==> src/rtl/fifo_pkg.sv <==
// fifo_pkg: shared types and defaults for the async FIFO read side.
// Widths here track the FIFO instance defaults.
package fifo_pkg;

  localparam int FIFO_WIDTH = 8;
  localparam int FIFO_DEPTH = 8;
  localparam int PK_NBYTES  = 4;

  typedef enum logic [1:0] {
    FILL       = 2'd0,
    FLUSH_WAIT = 2'd1,
    FLUSH_EMIT = 2'd2
  } pk_state_e;

endpackage

==> src/rtl/fifo_rd_packer_pack_acc.sv <==
// pack_acc: byte-slot assembly buffer with fill count.
// word_o merges the byte arriving this cycle into its slot.
module pack_acc
  import fifo_pkg::*;
#(
  parameter int WIDTH  = FIFO_WIDTH,
  parameter int NBYTES = PK_NBYTES,
  localparam int CW    = $clog2(NBYTES + 1)
) (
  input  logic                    clk,
  input  logic                    rst_n,
  input  logic                    clr_i,
  input  logic                    wr_i,
  input  logic [WIDTH-1:0]        din_i,
  output logic [CW-1:0]           cnt_o,
  output logic [WIDTH*NBYTES-1:0] word_o
);

  logic [NBYTES-1:0][WIDTH-1:0] slot_q;
  logic [CW-1:0]                cnt_q;

  // Slots clear wholesale so unfilled bytes always read as zero
  always_ff @(posedge clk or negedge rst_n) begin
    if (!rst_n) begin
      slot_q <= '0;
      cnt_q  <= '0;
    end else if (clr_i) begin
      slot_q <= '0;
      cnt_q  <= '0;
    end else if (wr_i && cnt_q < CW'(NBYTES)) begin
      for (int i = 0; i < NBYTES; i++) begin
        if (cnt_q == CW'(i)) slot_q[i] <= din_i;
      end
      cnt_q <= cnt_q + 1'b1;
    end
  end

  // Current contents plus the byte landing this cycle
  always_comb begin
    word_o = slot_q;
    for (int i = 0; i < NBYTES; i++) begin
      if (wr_i && cnt_q == CW'(i)) begin
        word_o[i*WIDTH +: WIDTH] = din_i;
      end
    end
  end

  assign cnt_o = cnt_q;

endmodule

==> src/rtl/fifo_rd_packer.sv <==
// fifo_rd_packer: pops FIFO bytes, packs them little-endian into
// words on a valid/ready stream; flush emits a partial last word.
module fifo_rd_packer
  import fifo_pkg::*;
#(
  parameter int WIDTH  = FIFO_WIDTH,
  parameter int NBYTES = PK_NBYTES
) (
  input  logic                    rd_clk,
  input  logic                    rst_n,
  input  logic                    fifo_empty,
  output logic                    fifo_rd_EN,
  input  logic [WIDTH-1:0]        fifo_data_out,
  input  logic                    fifo_Dout_valid,
  input  logic                    flush,
  output logic                    m_valid,
  input  logic                    m_ready,
  output logic [WIDTH*NBYTES-1:0] m_data,
  output logic [NBYTES-1:0]       m_keep,
  output logic                    m_last,
  output logic                    busy,
  output logic                    err_unexp
);

  localparam int CW = $clog2(NBYTES + 1);
  localparam int DW = WIDTH * NBYTES;
  localparam logic [CW:0] NB = (CW+1)'(NBYTES);

  pk_state_e         state_q;
  logic              inflight_q;
  logic              err_q;
  logic              valid_q;
  logic              last_q;
  logic [DW-1:0]     data_q;
  logic [NBYTES-1:0] keep_q;

  logic [CW-1:0]     cnt;
  logic [DW-1:0]     word;
  logic [NBYTES-1:0] part_keep;
  logic [CW:0]       cnt_v;
  logic [CW:0]       cnt_f;
  logic              v;
  logic              out_free;
  logic              loading;
  logic              emit;
  logic              flush_last;

  // Bytes with no pop in flight are discarded
  assign v        = fifo_Dout_valid & inflight_q;
  assign out_free = ~valid_q | m_ready;
  assign cnt_v    = {1'b0, cnt} + {{CW{1'b0}}, v};
  assign cnt_f    = {1'b0, cnt} + {{CW{1'b0}}, inflight_q};
  assign loading  = (cnt_v == NB) & out_free;
  assign emit     = (state_q == FLUSH_EMIT) & out_free;

  assign flush_last = flush | (state_q != FILL);

  assign fifo_rd_EN = rst_n & ~fifo_empty & ~flush
                    & (state_q == FILL)
                    & (loading | (cnt_f < NB));

  // Partial-word keep mask, contiguous from bit 0
  always_comb begin
    part_keep = '0;
    for (int i = 0; i < NBYTES; i++) begin
      part_keep[i] = (CW'(i) < cnt);
    end
  end

  pack_acc #(
    .WIDTH  (WIDTH),
    .NBYTES (NBYTES)
  ) u_acc (
    .clk    (rd_clk),
    .rst_n  (rst_n),
    .clr_i  (loading | emit),
    .wr_i   (v),
    .din_i  (fifo_data_out),
    .cnt_o  (cnt),
    .word_o (word)
  );

  // Track outstanding pop and latch stray read-valid pulses
  always_ff @(posedge rd_clk or negedge rst_n) begin
    if (!rst_n) begin
      inflight_q <= 1'b0;
      err_q      <= 1'b0;
    end else begin
      inflight_q <= fifo_rd_EN & ~fifo_empty;
      if (fifo_Dout_valid & ~inflight_q) err_q <= 1'b1;
    end
  end

  // Flush FSM and output word register
  always_ff @(posedge rd_clk or negedge rst_n) begin
    if (!rst_n) begin
      state_q <= FILL;
      valid_q <= 1'b0;
      data_q  <= '0;
      keep_q  <= '0;
      last_q  <= 1'b0;
    end else begin
      if (loading) begin
        valid_q <= 1'b1;
        data_q  <= word;
        keep_q  <= '1;
        last_q  <= flush_last;
      end else if (emit) begin
        valid_q <= 1'b1;
        data_q  <= word;
        keep_q  <= part_keep;
        last_q  <= 1'b1;
      end else if (m_ready) begin
        valid_q <= 1'b0;
      end
      unique case (state_q)
        FILL: begin
          if (flush) state_q <= FLUSH_WAIT;
        end
        FLUSH_WAIT: begin
          if (!inflight_q) begin
            if (cnt == '0) begin
              state_q <= FILL;
            end else if (cnt != CW'(NBYTES)) begin
              state_q <= FLUSH_EMIT;
            end else if (loading) begin
              state_q <= FILL;
            end
          end
        end
        FLUSH_EMIT: begin
          if (out_free) state_q <= FILL;
        end
        default: state_q <= FILL;
      endcase
    end
  end

  assign m_valid   = valid_q;
  assign m_data    = data_q;
  assign m_keep    = keep_q;
  assign m_last    = last_q;
  assign err_unexp = err_q;
  assign busy      = (cnt != '0) | inflight_q
                   | (state_q != FILL) | valid_q;

endmodule

==> config.mk <==
export PLATFORM = asap7
export DESIGN_NAME = fifo_rd_packer
export DESIGN_NICKNAME = d
export VERILOG_FILES = /design/src/rtl/fifo_pkg.sv /design/src/rtl/fifo_rd_packer_pack_acc.sv /design/src/rtl/fifo_rd_packer.sv
export SDC_FILE = /design/constraint.sdc
export NUM_CORES = 1
export LEC_CHECK = 0
export BUFFER_PORTS_ARGS = -buffer_cell BUFx2_ASAP7_75t_R
export CORE_ASPECT_RATIO = 0.75
export CORE_MARGIN = 1
export CORE_UTILIZATION = 55
export CORNER = WC
export DETAILED_ROUTE_END_ITERATION = 10
export PLACE_DENSITY = 0.78
export SYNTH_ARGS = -nofsm -noshare
export SYNTH_HDL_FRONTEND = slang
export SYNTH_SLANG_ARGS = --single-unit
==> constraint.sdc <==
# times in ps, capacitances in fF
create_clock -name rd_clk -period 860 [get_ports rd_clk]
set_clock_uncertainty 20 [all_clocks]
set_input_delay 86 -clock rd_clk [delete_from_list [all_inputs] [get_ports rd_clk]]
set_output_delay 86 -clock rd_clk [all_outputs]
set_load 3 [all_outputs]
==> summary.txt, run 1 <==
Clock network
  – CTS Buf Count: 9
  – CTS tree: done
  – CTS resizes: 0
  – CTS sink count: 77
  – H-tree levels: 3
  – CTS root buf: BUFx4
  – Reg clk slew, reported paths: 35 ps
  – Clk buf depth: 2
  – Worst skew pair latency: 90 ps

Route
  – DRC viols: 0
  – Mean number of vias per cell: 6.020
  – DR WL/cell: 1.586 um
  – Total number of vias: 3287
  – Initial DRT Pass Iterations: 3
  – Routed Antenna Nets: 0
  – Drt total wl: 866 um
  – First DRT Iteration DRCs: 85

Synth
  – Syn. warnings: 1
  – Seq/Total Area, Yosys: 54.79%
  – Post-synthesis cell type count: 24
  – Syn Inst Count: 357
  – Syn avg cell area: 0.1492 sq um
  – Synthesized cell area: 53.28 sq um
  – Yosys reg bits: 77

Critical path
  – R2R Path End: m_data[23]$_DFFE_PN0P_
  – Slowest cell on crit path: DFFASRHQNx1
  – R2r setup slk: 230 ps
  – CP Launch Type: register
  – Worst EP arrival: 615 ps
  – Cell Chain, Critical Path: NAND2x1, NOR2x1, OA21x2, AO21x1, AND4x1, BUFx2
  – Crit Reg-Reg Startpoint: u_acc.cnt_o[2]$_DFFE_PN0P_
  – CP endpoint kind: primary output
  – Reg2Reg Depth: 5
  – Slowest stage delay, CP: 156 ps
  – Worst EP required: 754 ps
  – CP Max Fanout: 18
  – Kind of critical path: register to primary output

Global route
  – Largest net degree at the start of global routing: 60
  – First-pass GRT wire length: 1.440 mm
  – Number of global-route vias before repair: 3137
  – GRT overflow: 0
  – GRT Util Overall: 7.995%

Pwr
  – Leakage: 582.5 nW
  – Power Density: 5855 mW/mm^2
  – Power, Total: 0.3645 mW
  – Peak VDD IR: 3264 uV

Final layout
  – Area delta synth->final: 16.86%
  – Final nets: 494
  – Share of cells above drive strength 1: 32.64%
  – Most frequent cells in the layout: 77 x DFFASRHQNx1, 77 x TIEHIx1, 55 x BUFx2, 51 x INVx1, 50 x NAND2x1
  – # diodes: 0
  – Fill cells: 524
  – Cell Count, Final, Fillers Out: 546

STA
  – Fmax: 1386 MHz
  – Period utilization: 83.88%
  – Setup TNS: 0 ps
  – Final Hold Vio Count: 0
  – Worst slew margin: 28.97%
  – Period minus WS final: 721.4 ps
  – Hold WS: 3.161 ps
  – Unrepaired setup endpoints after global routing: false
  – Final setup vio count: 0
  – Pins Over Slew Limit: 0
  – Worst Max-Slew Pin Slew: 227.3 ps

Hold path
  – Hold Path Origin: fifo_empty
  – Hold Path Cell Cnt: 3
  – Min-Delay Endpoint: inflight_q$_DFF_PN0_
  – Worst hold-check path type: input pin to register

Job
  – Max-cap viol count: 0

Placement
  – Placed wire-length estimate: 596.3 um
  – Dpl cells: 530
  – Port-buffer cells: 54
  – GPL Wtd Cong: 0.5234

Floorplanning
  – Initial core utilization: 56.40%
  – Chip width: 13.36 um
  – Row cnt: 31
  – Area of the die: 140.6 sq um
  – Number of top-level pins: 55
  – Core Region: 94.46 sq um
  – Die height: 10.52 um

Outcome
  – Status: finished, final reports clean
## layout make-up
class                   instances  area [sq um]  share of cell area, %
tie cells                      77         3.368                  5.410
flip-flops and latches         77         29.19                  46.89
clock inverters                 3        0.2187                 0.3513
inverters                      51         2.231                  3.583
multi-input cells             206         19.64                  31.55
clock buffers                  12         1.473                  2.365
well taps                      62         1.808                  2.904
repair buffers                 58         4.330                  6.956
## kinds of logic after synthesis
family          count (synthesis)  synth area share (%)
simple gates                  129                 22.11
compound gates                 77                 14.72
flops                          77                 54.79
buf+inv                        73                 8.292
other cells                     1               0.08210
## per-stage QoR
step / instance area, sq um / setup WS [ps] / util (%)
after CTS: 62.26 / 138.5 / 65.91
final: 62.26 / 138.6 / 65.91
after detailed placement: 60.49 / 239.6 / 64.04
after global routing: 62.26 / 102.6 / 65.91
after floorplan: 56.60 / 358.8 / -
after global placement: 60.49 / 250.7 / 64.04
## metal layers
layer  routed length, um  vias up  track usage (%)
M1                     -     1278                -
M2                   347     1790            19.69
M3                   398      182            14.78
M4                    91       37            3.011
M5                    29        0            2.071
M6                     0        0                0
M7                     0        -                0
## worst max-delay path by stage
stage                                          start                      to  slack, ps  cells after the start
final                     u_acc.cnt_o[2]$_DFFE_PN0P_              fifo_rd_EN        139                      6
after global routing      u_acc.cnt_o[2]$_DFFE_PN0P_              fifo_rd_EN        103                      6
after CTS                 u_acc.cnt_o[2]$_DFFE_PN0P_              fifo_rd_EN        138                      6
after detailed placement  u_acc.cnt_o[2]$_DFFE_PN0P_  m_data[22]$_DFFE_PN0P_        240                      5
after global placement    u_acc.cnt_o[2]$_DFFE_PN0P_              fifo_rd_EN        251                      6
after floorplan           u_acc.cnt_o[0]$_DFFE_PN0P_              fifo_rd_EN        359                      6
## registers in the layout, indices dropped and copies added (netlist names)
name          count
m_keep            4
u_acc.slot_q     32
m_last            1
err_unexp         1
state_q           2
m_data           32
inflight_q        1
m_valid           1
u_acc.cnt_o       3
## cell usage after synthesis, drive strengths merged
library cell  number  area (sq um)
AND2              36         3.149
AND3               4        0.3499
AND4               4        0.4082
AND5               2        0.5832
AO21              26         2.274
AO211              1        0.2333
AO32               1        0.1166
AOI211             2        0.3499
AOI22              1        0.1458
BUF               22         2.187
DFFASRHQN         77         29.19
INV               51         2.231
NAND2             50         4.374
NOR2              25         2.187
OA21              44         4.491
OAI21              2        0.2333
OR2                1       0.08748
OR3                5        0.4374
OR4                2        0.2041
TIEHI              1       0.04374
## power by group
group,internal (mW),switching (mW)
clock,0.0258,0.0270
combinational,0.0860,0.0824
sequential,0.119,0.0235
total,0.231,0.133
## repair_timing
action                     CTS  global route
setup buffers                0             0
setup endpoints to repair    0             0
hold buffers                 1             0
hold endpoints to repair    31             0
## worst max-delay path, delay by kind of cell, from the launching register on
family	cells	cell delay (ps)
flip-flops	1	156
buffers and inverters	1	40
AO/OA/AOI/OAI	2	101
AND/OR/NAND/NOR	3	226
No activity file was read; power rests on OpenSTA's default activity.
==> run 2, diff against run 1 <==
--- a/config.mk
+++ b/config.mk
@@ -5,10 +5,11 @@
 export SDC_FILE = /design/constraint.sdc
 export NUM_CORES = 1
 export LEC_CHECK = 0
+export ABC_AREA = 1
 export BUFFER_PORTS_ARGS = -buffer_cell BUFx2_ASAP7_75t_R
 export CORE_ASPECT_RATIO = 0.75
 export CORE_MARGIN = 1
-export CORE_UTILIZATION = 55
+export CORE_UTILIZATION = 53
 export CORNER = WC
 export DETAILED_ROUTE_END_ITERATION = 10
 export PLACE_DENSITY = 0.78
==> constraint.sdc (replaced) <==
# times in ps, capacitances in fF
create_clock -name rd_clk -period 640 [get_ports rd_clk]
set_clock_uncertainty 20 [all_clocks]
set_input_delay 64 -clock rd_clk [delete_from_list [all_inputs] [get_ports rd_clk]]
set_output_delay 64 -clock rd_clk [all_outputs]
set_load 3 [all_outputs]
==> run 2 against run 1 <==
Against the previous run:
- synthesized cell count grew 8.4%
- hold slack improved by 5.3 ps
- via count up 13%
- global-route usage up 0.54 points
- count of clock-buffer cells in the layout increased by 1
- routed wire length rose by 18%
- clock power is 31% higher
- non-clock buffer count rose by 15
- highest routed layer unchanged
- critical endpoint unchanged
- register-to-register slack worse by 150 ps
- combinational power grew 28%
- sequential share of layout area decreased by 4.2 points
==> summary.txt, run 2 <==
Clock network
  – Worst skew pair latency: 92 ps (+3 ps)
  – CTS sink count: 77 (unchanged)
  – H-tree levels: 3 (unchanged)
  – CTS tree: done
  – CTS Buf Count: 9 (unchanged)
  – Clk buf depth: 2 (unchanged)
  – Reg clk slew, reported paths: 34 ps (about the same)
  – CTS root buf: BUFx4

STA
  – Final setup vio count: 0 (unchanged)
  – Fmax: 1642 MHz
  – Period utilization: 95.16%
  – Unrepaired setup endpoints after global routing: false
  – Worst slew margin: 20.39% (-8.6 points)
  – Period minus WS final: 609.0 ps
  – Setup TNS: 0 ps (unchanged)
  – Pins Over Slew Limit: 0 (unchanged)
  – Final Hold Vio Count: 0 (unchanged)
  – Worst Max-Slew Pin Slew: 254.7 ps (+27.44 ps)

Route
  – First DRT Iteration DRCs: 53 (-38%)
  – Routed wl M4: 109 um (+20%)
  – DRC viols: 0 (unchanged)
  – M3 wire len: 471 um (+18%)
  – Drt total wl: 1.026 mm (+18%)
  – Routed Antenna Nets: 0 (unchanged)
  – Mean number of vias per cell: 6.234 (+3.6%)
  – Wl on M2: 398 um (+15%)
  – Initial DRT Pass Iterations: 4 (+1)
  – Total number of vias: 3703 (+13%)
  – DR WL/cell: 1.727 um (+8.9%)

Floorplanning
  – Number of top-level pins: 55 (unchanged)
  – Core Region: 107.3 sq um (+14%)
  – Initial core utilization: 54.23% (-2.2 points)
  – Row cnt: 33 (+6.5%)
  – Area of the die: 156.1 sq um (+11%)
  – Die height: 11.07 um (+5.2%)
  – Chip width: 14.10 um (+5.5%)

Synth
  – Syn Inst Count: 387 (+8.4%)
  – Primary FF master, synth: DFFASRHQNx1
  – Top-count cell post-synth: DFFASRHQNx1
  – Yosys reg bits: 77 (unchanged)
  – Post-synth top cells: 77 x DFFASRHQNx1, 63 x INVx1, 53 x OAI21x1
  – Share of flip-flops with an asynchronous set or reset: 100.0% (unchanged)
  – Seq/Total Area, Yosys: 50.16% (-4.6 points)
  – Post-synthesis cell type count: 24 (unchanged)
  – Syn. warnings: 1 (unchanged)
  – Synth area leaders: DFFASRHQNx1 50%, OAI21x1 11%, NOR2x1 7.8%, NAND3x1 6.9%, INVx1 4.7%
  – Yosys top cell area share: 50.16% (-4.6 points)
  – Synthesized cell area: 58.19 sq um (+9.2%)
  – Syn avg cell area: 0.1504 sq um (+0.76%)
  – Largest area contributor in the netlist: DFFASRHQNx1

Hold path
  – Min-Delay Endpoint: state_q[1]$_DFFE_PN0P_
  – Hold Path Origin: m_ready
  – Hold Path Cell Cnt: 4 (+1)
  – Worst hold-check path type: input pin to register

Final layout
  – # diodes: 0 (unchanged)
  – Cell Count, Final, Fillers Out: 594 (+8.8%)
  – Area delta synth->final: 17.41%
  – Fin area: 68.32 sq um (+9.7%)
  – Final nets: 539 (+9.1%)
  – Most frequent cells in the layout: 77 x DFFASRHQNx1, 77 x TIEHIx1, 69 x BUFx2, 63 x INVx1, 53 x OAI21x1
  – Fill cells: 579 (+10%)
  – Share of cells above drive strength 1: 20.64% (-12 points)

Critical path
  – Crit Reg-Reg Startpoint: u_acc.cnt_o[2]$_DFFE_PN0P_
  – Worst EP arrival: 525 ps (-90 ps)
  – Reg2Reg Depth: 6 (+1)
  – CP Max Fanout: 47 (+29)
  – R2r setup slk: 76 ps (-155 ps)
  – Kind of critical path: register to primary output
  – R2R Path End: m_data[31]$_DFFE_PN0P_
  – CP Launch Type: register
  – CP endpoint kind: primary output
  – Worst EP required: 556 ps (-198 ps)

Global route
  – Number of global-route vias before repair: 3545 (+13%)
  – First-pass GRT wire length: 1.696 mm (+18%)
  – Largest net degree at the start of global routing: 57 (-5.0%)
  – GRT Util Overall: 8.530% (+0.54 points)
  – GRT overflow: 0 (unchanged)

Pwr
  – Peak VDD IR: 1531 uV (-53%)
  – Sw frac: 42.56% (+6.1 points)
  – Internal Power: 0.2576 mW (+11%)
  – Comb pwr share: 48.3% (+2.0 points)
  – Leakage: 679.9 nW (+17%)
  – Power Density: 6580 mW/mm^2 (+12%)
  – Clk pwr share: 15.3% (+0.8 points)
  – Sequential power share: 36.4% (-2.8 points)
  – P_sw: 0.1913 mW (+44%)

Placement
  – Placed wire-length estimate: 734.4 um (+23%)
  – Port-buffer cells: 54 (unchanged)
  – Placed cell area: 65.58 sq um (+8.4%)
  – GPL Wtd Cong: 0.5917 (+13%)
  – Dpl cells: 565 (+6.6%)

Outcome
  – Status: finished, final reports clean

Job
  – Max-cap viol count: 0 (unchanged)
-- run 2: cell count changes after synthesis, moves of 3 or more --
cell	before	now
NAND3x1	0	25
NAND2x2	0	4
AO21x1	26	20
OAI21x1	2	53
OA21x2	44	0
AND3x1	4	10
NOR2x1	25	52
INVx1	51	63
BUFx6f	2	5
AOI21x1	0	19
AND4x1	4	0
AND2x2	36	10
NAND2x1	50	18
-- run 2: worst max-delay path, cell delays in order (launching register included) --
cell         delay [ps]
DFFASRHQNx1         145
NAND2x2              45
NOR2x2               38
OAI21x1              42
BUFx8                74
AOI21x1              37
BUFx2                46
-- run 2: per-stage QoR --
stage	hold slack (ps)	setup WS [ps]	util (%)	total power, mW
global route	7.688	7.907	63.68	0.4669
CTS	1.885	5.576	63.54	0.4512
floorplan	15.75	190.0	-	0.3428
finish	8.435	31.00	63.68	0.4496
detailed placement	62.49	80.61	61.12	0.3824
global placement	63.12	93.10	61.12	0.3786
-- run 2: cell type report --
class	instances	area (sq um)	share of cell area (%)
Timing Repair Buffer	73	5.511	8.067
Clock inverter	1	0.07290	0.1067
Tap cell	66	1.925	2.817
Sequential cell	77	29.19	42.72
Inverter	66	2.945	4.311
Clock buffer	13	1.516	2.219
Tie cell	77	3.368	4.930
Multi-Input combinational cell	221	23.79	34.83
-- run 2: power groups by stage --
stage / Sequential (mW) / Clock (mW) / Combinational (mW)
global placement: 0.166 / 0 / 0.213
finish: 0.163 / 0.0690 / 0.217
detailed placement: 0.167 / 0 / 0.215
global route: 0.165 / 0.0727 / 0.229
floorplan: 0.163 / 0 / 0.180
CTS: 0.164 / 0.0696 / 0.217
-- run 2: cells by family (layout without fill, tap and decap cells) --
logic type	count (synthesis)	in the layout	share of synthesized area (%)
XOR/XNOR	1	1	0.2756
AND/OR/NAND/NOR	127	127	22.85
AO/OA/AOI/OAI	93	93	17.74
other	1	77	0.07517
flip-flops	77	77	50.16
buffers and inverters	88	153	8.895
-- run 2: per-layer routing --
| layer | vias up | share of wire (%) | track usage [%] |
|---|---|---|---|
| M5 | 0 | 4.5 | 3.127 |
| M1 | 1407 | - | - |
| M4 | 44 | 11 | 3.269 |
| M2 | 2058 | 39 | 20.35 |
| M3 | 194 | 46 | 15.57 |
| M7 | - | 0 | 0 |
| M6 | 0 | 0 | 0 |
-- run 2: how the worst max path moves through the flow --
stage                          startpoint    endpoint  slack [ps]  cells after the start
6_report       u_acc.cnt_o[2]$_DFFE_PN0P_  fifo_rd_EN          31                      6
5_1_grt        u_acc.cnt_o[2]$_DFFE_PN0P_  fifo_rd_EN           8                      6
4_1_cts        u_acc.cnt_o[0]$_DFFE_PN0P_  fifo_rd_EN           6                      7
3_5_place_dp   u_acc.cnt_o[0]$_DFFE_PN0P_  fifo_rd_EN          81                      7
3_3_place_gp   u_acc.cnt_o[0]$_DFFE_PN0P_  fifo_rd_EN          93                      7
2_1_floorplan  u_acc.cnt_o[1]$_DFFE_PN0P_  fifo_rd_EN         190                      7
-- run 2: timing repair --
action	4_1_cts	5_1_grt
hold endpoints to repair	40	1
endpoints found under the setup margin	1	1
setup buffers	0	1
hold buffers	13	1
resized for setup	2	0
==> run 3, diff against run 2 <==
--- a/config.mk
+++ b/config.mk
@@ -5,14 +5,13 @@
 export SDC_FILE = /design/constraint.sdc
 export NUM_CORES = 1
 export LEC_CHECK = 0
-export ABC_AREA = 1
 export BUFFER_PORTS_ARGS = -buffer_cell BUFx2_ASAP7_75t_R
 export CORE_ASPECT_RATIO = 0.75
 export CORE_MARGIN = 1
-export CORE_UTILIZATION = 53
+export CORE_UTILIZATION = 52
 export CORNER = WC
 export DETAILED_ROUTE_END_ITERATION = 10
-export PLACE_DENSITY = 0.78
+export PLACE_DENSITY = 0.77
 export SYNTH_ARGS = -nofsm -noshare
 export SYNTH_HDL_FRONTEND = slang
 export SYNTH_SLANG_ARGS = --single-unit
==> run 3 against run 2 <==
Against the previous run:
- total power rose by 10%
- register-to-register slack improved by 23 ps
- die area down 5.6%
- clock power increased by 4.9%
- critical path depth unchanged
- sequential cell count unchanged
- largest cell class unchanged
==> summary.txt, run 3 (synthesis gave the netlist of run 1 again) <==
Floorplanning
  – Chip width: 13.69 um (-2.9%)
  – Area of the die: 147.3 sq um (-5.6%)
  – Initial core utilization: 53.11% (-1.1 points)
  – Die height: 10.77 um (-2.8%)
  – Number of top-level pins: 55 (unchanged)
  – Core Region: 100.3 sq um (-6.5%)
  – Row cnt: 32 (-3.0%)

Hold path
  – Hold Path Origin: fifo_empty
  – Min-Delay Endpoint: inflight_q$_DFF_PN0_
  – Hold Path Cell Cnt: 4 (unchanged)
  – Worst hold-check path type: input pin to register

Global route
  – First-pass GRT wire length: 1.475 mm (-13%)
  – Largest net degree at the start of global routing: 56 (-1.8%)
  – GRT Util Overall: 7.912% (-0.62 points)
  – GRT overflow: 0 (unchanged)
  – Number of global-route vias before repair: 3101 (-13%)

Pwr
  – Power, Total: 0.4961 mW (+10%)
  – Leakage: 602.3 nW (-11%)
  – Peak VDD IR: 2165 uV (+41%)
  – Power Density: 7847 mW/mm^2 (+19%)

Critical path
  – R2R Path End: m_data[10]$_DFFE_PN0P_
  – Slowest cell on crit path: DFFASRHQNx1
  – CP Launch Type: register
  – Kind of critical path: register to primary output
  – Worst EP required: 556 ps (about the same)
  – Slowest stage delay, CP: 139 ps (-7 ps)
  – CP endpoint kind: primary output
  – R2r setup slk: 99 ps (+23 ps)
  – Reg2Reg Depth: 6 (unchanged)
  – Cell Chain, Critical Path: INVx1, AOI211x1, OA21x2, AO21x1, AND4x1, BUFx2
  – CP Max Fanout: 9 (-81%)
  – Crit Reg-Reg Startpoint: u_acc.cnt_o[0]$_DFFE_PN0P_
  – Worst EP arrival: 492 ps (-33 ps)

Final layout
  – Final nets: 503 (-6.7%)
  – Most frequent cells in the layout: 77 x DFFASRHQNx1, 77 x TIEHIx1, 64 x BUFx2, 51 x INVx1, 50 x NAND2x1
  – Share of cells above drive strength 1: 33.87% (+13 points)
  – Area delta synth->final: 18.67%
  – # diodes: 0 (unchanged)

STA
  – Pins Over Slew Limit: 0 (unchanged)
  – Period minus WS final: 576.3 ps (-32.74 ps)
  – Setup ws final: 63.74 ps (+32.74 ps)
  – Unrepaired setup endpoints after global routing: false
  – Final Hold Vio Count: 0 (unchanged)
  – Period utilization: 90.04% (-5.1 points)
  – Fmax: 1735 MHz (+5.7%)
  – Final setup vio count: 0 (unchanged)
  – Worst Max-Slew Pin Slew: 252.3 ps (-2.398 ps)
  – Setup TNS: 0 ps (unchanged)
  – Worst slew margin: 21.14% (+0.75 points)

Placement
  – Port-buffer cells: 54 (unchanged)
  – Placed wire-length estimate: 627.3 um (-15%)
  – GPL Wtd Cong: 0.5396 (-8.8%)
  – Post-Place Setup Slack: 110.9 ps (+30.31 ps)

Clock network
  – Reg clk slew, reported paths: 33 ps (about the same)
  – Clk buf depth: 2 (unchanged)
  – CTS root buf: BUFx4
  – H-tree levels: 3 (unchanged)
  – CTS resizes: 0 (-2)
  – Worst skew pair latency: 90 ps (-2 ps)
  – CTS Buf Count: 9 (unchanged)
  – CTS sink count: 77 (unchanged)
  – CTS tree: done

Route
  – Routed Antenna Nets: 0 (unchanged)
  – First DRT Iteration DRCs: 52 (-1.9%)
  – Total number of vias: 3398 (-8.2%)
  – Drt total wl: 896 um (-13%)
  – DR WL/cell: 1.609 um (-6.9%)
  – Mean number of vias per cell: 6.101 (-2.1%)
  – DRC viols: 0 (unchanged)
  – Initial DRT Pass Iterations: 4 (unchanged)

Job
  – Max-cap viol count: 0 (unchanged)

Outcome
  – Status: finished, final reports clean
==> run 3: repair_timing <==
action                    CTS  global route
setup buffers               0             0
hold endpoints to repair   26             0
hold buffers                6             0
==> run 3: layout make-up <==
type | count | area, sq um
Tie cell | 77 | 3.368
Sequential cell | 77 | 29.19
Clock buffer | 15 | 1.720
Multi-Input combinational cell | 206 | 19.64
Inverter | 51 | 2.231
Fill cell | 552 | 37.09
Tap cell | 64 | 1.866
Timing Repair Buffer | 67 | 5.205
==> run 3: stage by stage <==
stage | hold WS, ps | instance area [sq um] | std cells | utilization [%]
finish | 4.392 | 63.22 | 557 | 63.02
global route | 2.368 | 63.22 | 557 | 63.02
detailed placement | 63.76 | 61.06 | 536 | 60.87
CTS | 1.091 | 63.22 | 557 | 63.02
global placement | 64.02 | 61.06 | 536 | 60.87
floorplan | 15.75 | 56.60 | 433 | -
==> run 3: power breakdown <==
group | internal [mW] | total [mW] | switching, mW
registers | 0.160 | 0.192 | 0.0311
clock network | 0.0376 | 0.0724 | 0.0347
logic | 0.119 | 0.232 | 0.113
total | 0.317 | 0.496 | 0.179
==> run 3: worst max path at each step <==
stage	startpoint	to	slack, ps
6_report	inflight_q$_DFF_PN0_	fifo_rd_EN	64
5_1_grt	u_acc.cnt_o[0]$_DFFE_PN0P_	fifo_rd_EN	43
4_1_cts	u_acc.cnt_o[0]$_DFFE_PN0P_	fifo_rd_EN	64
3_5_place_dp	u_acc.cnt_o[0]$_DFFE_PN0P_	m_data[6]$_DFFE_PN0P_	111
3_3_place_gp	u_acc.cnt_o[0]$_DFFE_PN0P_	m_data[5]$_DFFE_PN0P_	117
2_1_floorplan	u_acc.cnt_o[0]$_DFFE_PN0P_	fifo_rd_EN	161
==> run 3: per-layer routing <==
layer	GRT usage [%]	vias up	wire, um
M1	-	1296	-
M2	19.12	1882	363
M3	14.43	180	409
M4	2.944	40	88
M5	2.615	0	34
M6	0	0	0
M7	0	-	0
==> run 3: critical path: cells and delay by family, from the launching register on <==
kind | cells | cell delay (ps)
buffers and inverters | 2 | 103
AOI/OAI and AO/OA | 3 | 128
and+or+nand+nor | 1 | 31
DFF | 1 | 139
